$ cat config.mk
export PLATFORM = asap7
export DESIGN_NAME = ram_port_arbiter
export DESIGN_NICKNAME = d
export VERILOG_FILES = /design/src/rtl/ram_port_arbiter.sv
export SDC_FILE = /design/constraint.sdc
export NUM_CORES = 1
export LEC_CHECK = 0
export BUFFER_PORTS_ARGS = -buffer_cell BUFx2_ASAP7_75t_R
export CAP_MARGIN = 25
export CORE_MARGIN = 1.5
export CORE_UTILIZATION = 45
export CORNER = BC
export DETAILED_ROUTE_END_ITERATION = 8
export GPL_TIMING_DRIVEN = 1
export PLACE_DENSITY = 0.77
export SLEW_MARGIN = 20
export SYNTH_ARGS = -nofsm -noshare
export SYNTH_HDL_FRONTEND = slang
export SYNTH_SLANG_ARGS = --single-unit
$ cat constraint.sdc
# times in ps, capacitances in fF
create_clock -name clk -period 325 [get_ports clk]
set_clock_uncertainty 10 [all_clocks]
set_input_delay 48.75 -clock clk [delete_from_list [all_inputs] [get_ports clk]]
set_output_delay 48.75 -clock clk [all_outputs]
set_load 5 [all_outputs]
$ cat src/rtl/ram_port_arbiter.sv
// Purpose: two-master (m0 CPU, m1 DMA) req/ack arbiter in front of a single-port RAM.
// Latency: write ack at t+2, read ack at t+2+RD_LAT (t = IDLE cycle the req is sampled in).
// Backpressure: a requester holds req until its one-cycle ack. Requests are only considered in IDLE.
// Optional build macro RAM_ARB_FIXED_PRIO_EN: m0 always wins a tie instead of round-robin.
module ram_port_arbiter #(
  parameter int AW     = 32,
  parameter int DW     = 32,
  parameter int RD_LAT = 1    // RAM read latency in cycles, legal range 1..4
) (
  input  logic          clk,
  input  logic          reset,      // asynchronous, active-low
  input  logic          m0_req,
  input  logic          m0_we,
  input  logic [AW-1:0] m0_addr,
  input  logic [DW-1:0] m0_wdata,
  output logic [DW-1:0] m0_rdata,
  output logic          m0_ack,
  input  logic          m1_req,
  input  logic          m1_we,
  input  logic [AW-1:0] m1_addr,
  input  logic [DW-1:0] m1_wdata,
  output logic [DW-1:0] m1_rdata,
  output logic          m1_ack,
  output logic          ram_we,
  output logic [AW-1:0] ram_addr,
  output logic [DW-1:0] ram_wdata,
  input  logic [DW-1:0] ram_rdata,
  output logic          busy,
  output logic          owner
);

  typedef enum logic [1:0] {IDLE, ISSUE, WAIT, DONE} state_t;

  state_t     state;
  logic       lat_we;     // latched direction of the granted request
  logic [2:0] cnt;        // read latency countdown, reaches 1 on the data cycle
  logic       last;       // master of the most recently completed transaction
  logic       grant_m1;   // arbitration result, only meaningful in IDLE with a req

  // Pick the master to grant when at least one req is high in IDLE.
  always_comb begin
    grant_m1 = 1'b0;
`ifdef RAM_ARB_FIXED_PRIO_EN
    // m0 wins every tie; last is still tracked but not consulted.
    grant_m1 = m1_req & ~m0_req;
`else
    // On a tie grant the master that did not complete last.
    grant_m1 = m1_req & (~m0_req | ~last);
`endif
  end

  // Transaction sequencer: grant, drive the RAM, wait out the read latency, pulse ack.
  always_ff @(posedge clk or negedge reset) begin
    if (!reset) begin
      state     <= IDLE;
      lat_we    <= 1'b0;
      cnt       <= 3'd0;
      last      <= 1'b1;   // so m0 wins the first tie
      owner     <= 1'b0;
      busy      <= 1'b0;
      ram_we    <= 1'b0;
      ram_addr  <= '0;
      ram_wdata <= '0;
      m0_ack    <= 1'b0;
      m1_ack    <= 1'b0;
      m0_rdata  <= '0;
      m1_rdata  <= '0;
    end else begin
      // Strobes are single-cycle; the state arms below re-assert them as needed.
      m0_ack <= 1'b0;
      m1_ack <= 1'b0;
      ram_we <= 1'b0;
      case (state)
        IDLE: begin
          if (m0_req || m1_req) begin
            // The RAM address/data registers double as the request latch, so they
            // naturally hold their value outside ISSUE.
            owner     <= grant_m1;
            lat_we    <= grant_m1 ? m1_we    : m0_we;
            ram_we    <= grant_m1 ? m1_we    : m0_we;
            ram_addr  <= grant_m1 ? m1_addr  : m0_addr;
            ram_wdata <= grant_m1 ? m1_wdata : m0_wdata;
            busy      <= 1'b1;
            state     <= ISSUE;
          end
        end
        ISSUE: begin
          if (lat_we) begin
            // Write lands at the end of this cycle; complete straight away.
            m0_ack <= ~owner;
            m1_ack <= owner;
            state  <= DONE;
          end else begin
            cnt   <= 3'(RD_LAT);
            state <= WAIT;
          end
        end
        WAIT: begin
          if (cnt == 3'd1) begin
            // Read data is valid this cycle; only the owner's register updates.
            if (owner) m1_rdata <= ram_rdata;
            else       m0_rdata <= ram_rdata;
            m0_ack <= ~owner;
            m1_ack <= owner;
            state  <= DONE;
          end else begin
            cnt <= cnt - 3'd1;
          end
        end
        DONE: begin
          last  <= owner;
          busy  <= 1'b0;
          state <= IDLE;
        end
        default: begin
          busy  <= 1'b0;
          state <= IDLE;
        end
      endcase
    end
  end

endmodule

# Word level (Yosys, flattened, before mapping)
# Index checks and enable logic that the tools add are counted.
# word_totals
wordCells	57
input_bits	166
register_bits	140
output_inout_bits	133
# classes
bitwise	5
eq_ne	8
mux	20
n_reduce_logical	10
addsub	1
# op_table
op	n
$mux W32	2
$mux W1	9
$reduce_and A3 Y1	3
$ne A2 B2 Y1 const B	4
$pmux W2 S4	1
$mux W3	2
$pmux W1 S2	3
$pmux W3 S2	1
$reduce_and A2 Y1	3
$eq A2 B2 Y1 const B	2
$mux W2	2
$reduce_bool A2 Y1	2
$eq A3 B1 Y1 const B	1
$not A1 Y1	3
$sub A3 B1 Y3 const B	1
$eq A2 B1 Y1 const B	1
$logic_not A2 Y1	1
$and A1 B1 Y1	1
$logic_or A1 B1 Y1	1
$or A1 B1 Y1	1

# Depth between registers and ports, before layout
# Gate-level depths: netlist (run 1).
# depth
depth_word	6
mapped_depth	6
depth_no_buf	4

# Worst setup path after synthesis (run 1)
# Ideal clock, no wire load.
# synth_path
path_kind	register to register
startpoint	register cnt[0]
endpoint	register m1_rdata[0]
t_required_ps	300.3
slack_ps	141.1
path_buffers	1
arrival_time_ps	159.2
stages_incl_launch_ff	6
path_cell_list	DFFASRHQNx1 > INVx1 > AND5x2 > AND2x4 > BUFx3 > OA21x2
# synth_via
elab_chain_len	2
# synth_lines
item	line	rtl
from (decl)	36	logic [2:0] cnt;
from (signal assigned)	94	cnt <= 3'(RD_LAT);
from (signal assigned)	107	cnt <= cnt - 3'd1;
$eq A3 B1 Y1	99	if (cnt == 3'd1) begin
$reduce_and A3 Y1 (no line)	--	
to (signal assigned)	101	if (owner) m1_rdata <= ram_rdata;
to (decl)	22	output logic [DW-1:0] m1_rdata,
# Every way passes these cells.
# A chain may end at the register's enable or synchronous reset.

# Final worst setup path (run 1)
# layout_path
startpoint	register owner
endpoint	output owner
# layout_lines
item	line	rtl
from (decl)	29	output logic owner
from (signal assigned)	78	owner <= grant_m1;
# No word-level cell between the ends.

==> results of run 1 <==
power by group through the flow:
stage / Clock, µW / Sequential (µW) / Combinational [µW]
after floorplan: 0 / 1280 / 1840
after global placement: 0 / 1300 / 2290
after detailed placement: 0 / 1300 / 2300
after CTS: 650 / 1290 / 2320
after global routing: 675 / 1300 / 2400
final: 647 / 1280 / 2310
state kept, by name, summed over array words and instances, names as in the netlist, 2 cells and up:
signal / cells
m1_rdata: 32
ram_addr: 32
cnt: 3
state: 2
m0_rdata: 32
ram_wdata: 32
what timing repair did:
item | in CTS | in global routing
endpoints found under the hold margin | 59 | 8
hold buffers | 32 | 8
setup buffers | 0 | 0
per-layer routing:
metal  vias up  part of all wire  track usage
M3         718              0.43       0.1744
M7           -                 0            0
M5           0              0.11      0.06865
M2        4296              0.32       0.2007
M1        3027                 -            -
M6           0                 0            0
M4         270              0.14      0.05315
cell usage in the layout, fill, tap and decap left out, types with 2 or more instances in the layout:
| cell | Yosys | layout |
|---|---|---|
| INVx5 | 0 | 7 |
| NAND2x1 | 4 | 4 |
| CKINVDCx5p33 | 0 | 2 |
| BUFx10 | 0 | 16 |
| AND3x1 | 34 | 34 |
| DFFASRHQNx1 | 140 | 140 |
| OR3x1 | 34 | 34 |
| OA22x2 | 64 | 64 |
| NOR2x1 | 2 | 2 |
| BUFx3 | 18 | 7 |
| OAI21x1 | 4 | 4 |
| INVx3 | 1 | 3 |
| BUFx2 | 26 | 338 |
| OA211x2 | 2 | 2 |
| AO21x1 | 99 | 99 |
| OA21x2 | 36 | 36 |
| INVx1 | 137 | 137 |
| AOI21x1 | 4 | 4 |
| AND2x2 | 66 | 66 |
| TIEHIx1 | 1 | 140 |
| BUFx6f | 6 | 7 |
cell usage after synthesis (2+ instances only):
master       number
AND2x2           66
AND3x1           34
AO21x1           99
AOI21x1           4
BUFx2            26
BUFx3            18
BUFx6f            6
DFFASRHQNx1     140
INVx1           137
NAND2x1           4
NOR2x1            2
OA211x2           2
OA21x2           36
OA22x2           64
OAI21x1           4
OR3x1            34
area by class of cell:
| class | instances | area, µm² |
|---|---|---|
| Tie cell | 140 | 6.124 |
| Timing Repair Buffer | 351 | 26.20 |
| Inverter | 139 | 6.124 |
| Clock inverter | 13 | 1.939 |
| Multi-Input combinational cell | 359 | 36.54 |
| Clock buffer | 19 | 3.674 |
| Tap cell | 108 | 3.149 |
| Fill cell | 1157 | 80.48 |
| Sequential cell | 140 | 53.07 |
worst max-delay path: stages (launching register included):
cell	delay, ps
DFFASRHQNx1	42
BUFx6f	30
INVx1	33
BUFx2	27
final timing paths:
check                           cells past startpoint           end           from  slack, ps
worst max-delay path                                3         owner          owner         58
worst min-delay path                                2  m0_rdata[22]          reset         -2
worst max register to register                      5  ram_addr[26]       state[1]         71
worst min register to register                      1          busy           busy         30
max in group asynchronous                           3  ram_addr[31]          reset        212
min in group clk                                    3  m0_rdata[19]  ram_rdata[19]          3
stage by stage:
stage / cell area [µm²] / cells / hold WS, ps / utilization / setup slack, ps
global route: 136.8 / 1269 / 0.08161 / 0.6296 / 41.80
finish: 136.8 / 1269 / -2.413 / 0.6296 / 58.24
CTS: 136.2 / 1261 / 1.665 / 0.6269 / 58.19
detailed placement: 128.3 / 1197 / 28.79 / 0.5904 / 81.34
floorplan: 106.2 / 828 / 12.96 / - / 141.1
global placement: 128.3 / 1197 / 28.45 / 0.5904 / 82.84
cell families after synthesis:
kind of cell	share of synthesized area
AO/OA/AOI/OAI	0.2324
other	0.0004369
XOR/XNOR	0.001602
AND/OR/NAND/NOR	0.1309
buffers and inverters	0.1046
flip-flops	0.5301
==> summary.md, run 1 <==
| Metric | Value |
|---|---|
| Routed M3 length | 1170 µm |
| Setup tns final | 0 ps |
| P_leak | 0.06493 µW |
| Net Sw Frac | 0.4167 |
| RSZ-0062 raised after global routing | no |
| Ys Warns | 1 |
| Final Critical Period | 266.8 ps |
| Post-route DRC | 0 |
| Clk sinks | 140 |
| CTS H-Tree Depth | 4 |
| Status | finished, violations left |
| Peak supply drop | 8.904 mV |
| Final Wtd Congestion | 0.5743 |
| Crit Path Class | reg2out |
| Cell Area, Synth | 100.1 µm² |
| # Max-Cap Violations | 0 |
| DRT Wirelength | 2702 µm |
| Switching Power | 1769 µW |
| Port bufs | 298 |
| Post-route ant nets | 0 |
| Clock Latency Late Sink | 63 ps |
| Share of cells above drive strength 1 | 0.4798 |
| M4 routed WL | 366 µm |
| Die Ht | 17.92 µm |
| Clk network pwr share | 0.152 |
| Synth top area share | 0.5301 |
| Total grt overflow | 0 |
| I/O Pins | 299 |
| Pin count of the biggest net entering global routing | 69 |
| CP startpoint kind | register |
| DRT Pass-1 Iters | 4 |
| Mean post-synth cell area | 0.1453 µm² |
| Wl on M2 | 856 µm |
| Bufs on Longest Clock Path | 2 |
| Sequential-to-total area share from yosys stat | 0.5301 |
| Root Driver | BUFx4 |
| Nets | 1314 |
| WL/cell | 2.129 µm |
| CP arrival | 208 ps |
| Post-synth top area cell | DFFASRHQNx1 |
| TritonCTS clock tree | done |
| Asr flop ratio synth | 1.000 |
| Rows | 54 |
| Post-Syn Instances | 689 |
| Vias in the first global route | 7725 |
| DRT iter0 DRCs | 191 |
| Logic pwr share | 0.545 |
| Final slew viol count | 0 |
| First-pass GRT wire length | 4057 µm |
| N_diodes | 0 |
| Num CTS Buffers | 17 |
| Via count | 8311 |
| Layout overhead on the synthesized area | 36.65% |
| Fmax | 3.749 GHz |
| Placed wire-length estimate | 1997 µm |
| Critical path peak fanout | 68 |
| Hold Fails Final Rpt | 3 |
| Die area | 321.0 µm² |
| Overall routing resource usage | 0.09931 |
| Largest cells by area after synthesis | DFFASRHQNx1 53%, OA22x2 9.3%, AO21x1 8.7% |
| Crit. End Element | output port |
| Prevailing post-synth register cell | DFFASRHQNx1 |
| Slew @ Worst Pin | 141.9 ps |
| Placeable Area | 217.3 µm² |
| Initial Util | 0.4608 |
| Hold/Removal Path Class | in2async |
| Count of cell types in the netlist | 29 |
| Final Setup Violations | 0 |
| Synth Register Bits | 140 |
| Total power | 4245 µW |
| Worst slew margin | 0.5567 |
| Pwr Density | 31030 mW/mm² |
| Sequential share of power | 0.303 |
| Worst endpoint required time | 266 ps |
| DIE WIDTH | 17.92 µm |
| Share of the clock period used by the worst path | 0.8208 |
| Post-CTS Resized | 0 |
| Pint | 2476 µW |
| Violated checks | hold timing |
| Clock transition at the registers of the reported paths | 13 ps |
| Minimum hold slack | -2.413 ps |
| Mean number of vias per cell | 6.549 |
Note: power is estimated with default switching activity, not from simulation.
==> inputs of run 2 (changes only) <==
PLACE_DENSITY = 0.8   (was 0.77)
clock period = 240 ps   (was 325 ps; I/O delays follow)
==> run 2 against run 1 <==
Against the previous run: the run now ends clean; non-clock buffer count is 163 higher; setup slack got worse by 41 ps; power rose by 45%; final cell count grew 13%; critical path depth grew 3; wire length is 10% higher; count of clock-buffer cells in the layout did not move; sequential power is 35% higher; combinational power grew 52%; largest cell class unchanged.
==> summary.md, run 2 (synthesis gave the netlist of run 1 again) <==
| Metric | Value |
|---|---|
| Status | finished clean (was finished, violations left) |
| Worst endpoint required time | 286 ps (was 266 ps) |
| Hold Fails Final Rpt | 0 (was 3) |
| Num CTS Buffers | 17 (unchanged) |
| Total grt overflow | 0 (unchanged) |
| Clock transition at the registers of the reported paths | 12 ps (was 13 ps) |
| Nets | 1477 (was 1314) |
| DRT Pass-1 Iters | 4 (unchanged) |
| Share of cells above drive strength 1 | 0.5438 (was 0.4798) |
| Peak supply drop | 11.34 mV (was 8.904 mV) |
| Initial Util | 0.4608 (unchanged) |
| Final slew viol count | 0 (unchanged) |
| WL/cell | 2.075 µm (was 2.129 µm) |
| Pwr Density | 41230 mW/mm² (was 31030 mW/mm²) |
| Post-route ant nets | 0 (unchanged) |
| P_leak | 0.07265 µW (was 0.06493 µW) |
| Port bufs | 298 (unchanged) |
| Commonest non-fill, non-tap cell in the layout | BUFx2 (unchanged) |
| First-pass GRT wire length | 4539 µm (was 4057 µm) |
| Worst slew margin | 0.7280 (was 0.5567) |
| WP buf/inv | 3 (unchanged) |
| Bufs on Longest Clock Path | 2 (unchanged) |
| Slew @ Worst Pin | 87.04 ps (was 141.9 ps) |
| DRT iter0 DRCs | 183 (was 191) |
| DRT Wirelength | 2971 µm (was 2702 µm) |
| CTS Hold Bufs | 198 (was 32) |
| Die Ht | 17.92 µm (unchanged) |
| Pin count of the biggest net entering global routing | 65 (was 69) |
| Hold/Removal Path Class | in2async (unchanged) |
| Placeable Area | 217.3 µm² (unchanged) |
| Vias in the first global route | 8877 (was 7725) |
| Most frequent cells in the layout | 495 x BUFx2, 140 x DFFASRHQNx1, 140 x TIEHIx1, 137 x INVx1, 99 x AO21x1 (was 338 x BUFx2, 140 x DFFASRHQNx1, 140 x TIEHIx1, 137 x INVx1, 99 x AO21x1) |
| Clk sinks | 140 (unchanged) |
| Critical path peak fanout | 15 (was 68) |
| Cells along the critical path | INVx2 > OR3x2 > BUFx3 > AO21x1 > OA22x2 > BUFx2 (was BUFx6f > INVx1 > BUFx2) |
| CP arrival | 269 ps (was 208 ps) |
| Postcts setup bufs | 0 (unchanged) |
| Final Wtd Congestion | 0.5899 (was 0.5743) |
| Post-route DRC | 0 (unchanged) |
| Placed wire-length estimate | 2054 µm (was 1997 µm) |
| Post-CTS Resized | 0 (unchanged) |
| Crit-path leading delay family | flip-flops (was buffers and inverters) |
| Slowest CP cell | DFFASRHQNx1 (unchanged) |
| Fin util | 0.6853 (was 0.6296) |
| Layout overhead on the synthesized area | 48.73% (was 36.65%) |
| Rows | 54 (unchanged) |
| Mean number of vias per cell | 6.353 (was 6.549) |
| Overall routing resource usage | 0.1103 (was 0.09931) |
| Final Critical Period | 222.9 ps |
| Fmax | 4.487 GHz |
| CTS H-Tree Depth | 4 (unchanged) |
| # Max-Cap Violations | 0 (unchanged) |
| Finished Cell Area | 148.9 µm² (was 136.8 µm²) |
| Share of the clock period used by the worst path | 0.9287 |
| Clock Latency Late Sink | 61 ps (was 63 ps) |
| TritonCTS clock tree | done (unchanged) |
| Via count | 9098 (was 8311) |
| RSZ-0062 raised after global routing | no (unchanged) |
| Setup tns final | 0 ps (unchanged) |
| N_diodes | 0 (unchanged) |
| Root Driver | BUFx4 (unchanged) |
| CP startpoint kind | register (unchanged) |
| I/O Pins | 299 (unchanged) |
| DIE WIDTH | 17.92 µm (unchanged) |
| Slowest stage delay, CP | 61 ps (was 42 ps) |
| Dpl cell area | 128.8 µm² (was 128.3 µm²) |
| Crit. End Element | register (was output port) |
| Crit Path Class | reg2reg (was reg2out) |
| Die area | 321.0 µm² (unchanged) |
| Final Setup Violations | 0 (unchanged) |
## run 2: through the flow
step | worst slack, ps | total power (µW) | instances | hold WS (ps)
2_1_floorplan | 56.13 | 4217 | 828 | 0.2083
3_3_place_gp | 39.28 | 4881 | 1202 | 28.84
3_5_place_dp | 36.15 | 4908 | 1202 | 28.82
4_1_cts | 21.25 | 6129 | 1432 | 1.013
5_1_grt | 12.91 | 6314 | 1432 | 0.2976
6_report | 17.11 | 6140 | 1432 | 3.114
## run 2: worst register-to-register path, delay by kind of cell, from the launching register on
kind | cells | stage delay (ps)
buffers and inverters | 3 | 63
DFF | 1 | 61
and+or+nand+nor | 1 | 45
AOI/OAI and AO/OA | 2 | 39
## run 2: layer usage
layer,vias to the layer above,wire length (µm),global-route usage
M2,4717,897,0.2216
M6,0,0,0
M4,226,432,0.05278
M7,-,0,0
M1,3353,-,-
M3,802,1390,0.2165
M5,0,251,0.05352
## run 2: worst paths after layout
| path | from | end | slack, ps | depth (start not counted) |
|---|---|---|---|---|
| max in group asynchronous | reset | last | 156 | 4 |
| worst min-delay path | reset | ram_addr[20] | 3 | 4 |
| worst max-delay path | state[0] | ram_addr[14] | 17 | 6 |
| min in group clk | m1_addr[8] | ram_addr[8] | 4 | 4 |
| worst max register to register | state[0] | ram_addr[14] | 17 | 6 |
| worst min register to register | busy | busy | 29 | 1 |
## run 2: final cells by class
| type | instances | area, µm² |
|---|---|---|
| repair buffers | 514 | 38.21 |
| tie cells | 140 | 6.124 |
| clock buffers | 19 | 3.776 |
| multi-input cells | 359 | 36.54 |
| inverters | 139 | 6.124 |
| flip-flops and latches | 140 | 53.07 |
| well taps | 108 | 3.149 |
| fillers | 1006 | 68.39 |
| clock inverters | 13 | 1.910 |
## run 2: power breakdown
| group | internal (µW) | switching (µW) |
|---|---|---|
| logic | 1580 | 1940 |
| registers | 1570 | 164 |
| clock network | 479 | 404 |
==> inputs of run 3 (changes only) <==
CORE_MARGIN = 0.5   (was 1.5)
PLACE_DENSITY = 0.77   (was 0.8)
==> run 3 against run 2 <==
Against the previous run: die area down 21%; non-clock buffer count up 8; final area up 1.6%; largest cell class unchanged; flip-flop and latch count unchanged; critical path type unchanged; critical path depth unchanged.
==> summary.md, run 3 (synthesis gave the netlist of run 1 again) <==
| Metric | Value |
|---|---|
| Status | finished clean (unchanged) |
| Pint | 3601 µW (was 3630 µW) |
| Share of cells above drive strength 1 | 0.5465 (was 0.5438) |
| Peak supply drop | 12.49 mV (was 11.34 mV) |
| I/O Pins | 299 (unchanged) |
| R2R Setup Slk | 31 ps (was 17 ps) |
| # fillers | 1070 (was 1006) |
| Mean number of vias per cell | 6.388 (was 6.353) |
| Clk network pwr share | 0.146 (was 0.144) |
| P_leak | 0.07311 µW (was 0.07265 µW) |
| First-pass GRT wire length | 4148 µm (was 4539 µm) |
| Slew @ Worst Pin | 138.8 ps (was 87.04 ps) |
| Die area | 253.3 µm² (was 321.0 µm²) |
| Placed wire-length estimate | 1780 µm (was 2054 µm) |
| CTS H-Tree Depth | 4 (unchanged) |
| Wl on M2 | 866 µm (was 897 µm) |
| Rows | 55 (was 54) |
| Crit Path Class | reg2reg (unchanged) |
| Post-route DRC | 0 (unchanged) |
| DRT Wirelength | 2735 µm (was 2971 µm) |
| Post-CTS Resized | 0 (unchanged) |
| Final Critical Period | 208.9 ps (was 222.9 ps) |
| Cells along the critical path | INVx2 > OR3x2 > BUFx3 > AO21x1 > OA22x2 > BUFx2 (unchanged) |
| Crit-path leading delay family | flip-flops (unchanged) |
| Bufs on Longest Clock Path | 2 (unchanged) |
| Slowest stage delay, CP | 60 ps (was 61 ps) |
| Nets | 1485 (was 1477) |
| Setup tns final | 0 ps (unchanged) |
| Crit. End Element | register (unchanged) |
| # Max-Cap Violations | 0 (unchanged) |
| Commonest non-fill, non-tap cell in the layout | BUFx2 (unchanged) |
| Root Driver | BUFx4 (unchanged) |
| Vias in the first global route | 8735 (was 8877) |
| TritonCTS clock tree | done (unchanged) |
| Clock transition at the registers of the reported paths | 15 ps (was 12 ps) |
| Switching Power | 2544 µW (was 2510 µW) |
| Total power | 6145 µW (was 6140 µW) |
| Placeable Area | 220.5 µm² (was 217.3 µm²) |
| Hold Fails Final Rpt | 0 (unchanged) |
| Finished Cell Area | 151.3 µm² (was 148.9 µm²) |
| Fmax | 4.787 GHz (was 4.487 GHz) |
| WL/cell | 1.897 µm (was 2.075 µm) |
| N_diodes | 0 (unchanged) |
| Overall routing resource usage | 0.1301 (was 0.1103) |
| Logic pwr share | 0.573 (was 0.574) |
| CP arrival | 256 ps (was 269 ps) |
| Routed M3 length | 1322 µm (was 1390 µm) |
| Port bufs | 298 (unchanged) |
| Post-route ant nets | 0 (unchanged) |
| Pin count of the biggest net entering global routing | 54 (was 65) |
| Layout overhead on the synthesized area | 51.07% (was 48.73%) |
| Share of the clock period used by the worst path | 0.8704 (was 0.9287) |
| Total grt overflow | 0 (unchanged) |
| M4 routed WL | 360 µm (was 432 µm) |
| Clock Latency Late Sink | 62 ps (was 61 ps) |
| Clk sinks | 140 (unchanged) |
| Sequential share of power | 0.281 (was 0.282) |
| Final Setup Violations | 0 (unchanged) |
| Hold/Removal Path Class | in2reg (was in2async) |
| Num CTS Buffers | 17 (unchanged) |
| Most frequent cells in the layout | 497 x BUFx2, 140 x DFFASRHQNx1, 140 x TIEHIx1, 137 x INVx1, 99 x AO21x1 (was 495 x BUFx2, 140 x DFFASRHQNx1, 140 x TIEHIx1, 137 x INVx1, 99 x AO21x1) |
| Initial Util | 0.4540 (was 0.4608) |
| WP buf/inv | 3 (unchanged) |
| CP startpoint kind | register (unchanged) |
| Worst endpoint required time | 287 ps (was 286 ps) |
| DIE WIDTH | 15.92 µm (was 17.92 µm) |
| DRT Pass-1 Iters | 4 (unchanged) |
| Critical path peak fanout | 26 (was 15) |
| Final slew viol count | 0 (unchanged) |
| Via count | 9211 (was 9098) |
| Slowest CP cell | DFFASRHQNx1 (unchanged) |
| Dpl cell area | 129.4 µm² (was 128.8 µm²) |
| Pwr Density | 40630 mW/mm² (was 41230 mW/mm²) |
| Die Ht | 15.92 µm (was 17.92 µm) |
| Net Sw Frac | 0.4140 (was 0.4088) |
| Final Wtd Congestion | 0.5879 (was 0.5899) |
| Worst slew margin | 0.5663 (was 0.7280) |
| RSZ-0062 raised after global routing | no (unchanged) |
| DRT iter0 DRCs | 233 (was 183) |
run 3: per-stage QoR:
stage	std cells	hold slack [ps]	utilization	setup WS, ps
6_report	1442	3.193	0.6859	31.11
3_3_place_gp	1210	28.32	0.5866	42.65
2_1_floorplan	828	0.2083	-	56.13
4_1_cts	1442	1.929	0.6859	35.73
3_5_place_dp	1210	29.02	0.5866	40.80
5_1_grt	1442	0.3809	0.6859	28.86
run 3: path summary, 6_finish.rpt:
check,to,startpoint,cells past startpoint
min in group asynchronous,ram_addr[15],reset,5
max reg2reg,ram_addr[23],state[0],6
max,ram_addr[23],state[0],6
min reg2reg,busy,busy,1
max in group asynchronous,state[1],reset,5
min,ram_addr[25],m1_addr[25],4
run 3: routing by layer:
metal,GRT usage,share of wire,vias to the layer above
M2,0.2821,0.32,4859
M5,0.04743,0.068,0
M4,0.04612,0.13,206
M6,0,0,0
M3,0.2653,0.48,777
M1,-,-,3369
M7,0,0,-
run 3: cell type report:
type	count	area [µm²]	share of cell area
clock inverter	15	3.937	0.02603
clock buffer	17	3.368	0.02227
inverter	139	6.124	0.04049
sequential	140	53.07	0.3509
timing repair buffer	522	38.88	0.2571
multi-input combinational	359	36.54	0.2416
tap	110	3.208	0.02121
tie	140	6.124	0.04049
run 3: repair_timing:
| action | CTS | global route |
|---|---|---|
| hold buffers | 200 | 0 |
| hold endpoints to repair | 165 | 0 |
| setup buffers | 0 | 0 |
run 3: worst register-to-register path, stage delays in order (launching register included):
cell and delay, ps:
DFFASRHQNx1 60, INVx2 15, OR3x2 29, BUFx3 27, AO21x1 31, OA22x2 19, BUFx2 14
run 3: power by group through the flow:
| stage | clock network [µW] | registers, µW | logic (µW) |
|---|---|---|---|
| 6_report | 899 | 1730 | 3520 |
| 5_1_grt | 930 | 1740 | 3630 |
| 4_1_cts | 901 | 1730 | 3490 |
| 3_5_place_dp | 0 | 1750 | 3140 |
| 3_3_place_gp | 0 | 1740 | 3120 |
| 2_1_floorplan | 0 | 1730 | 2490 |
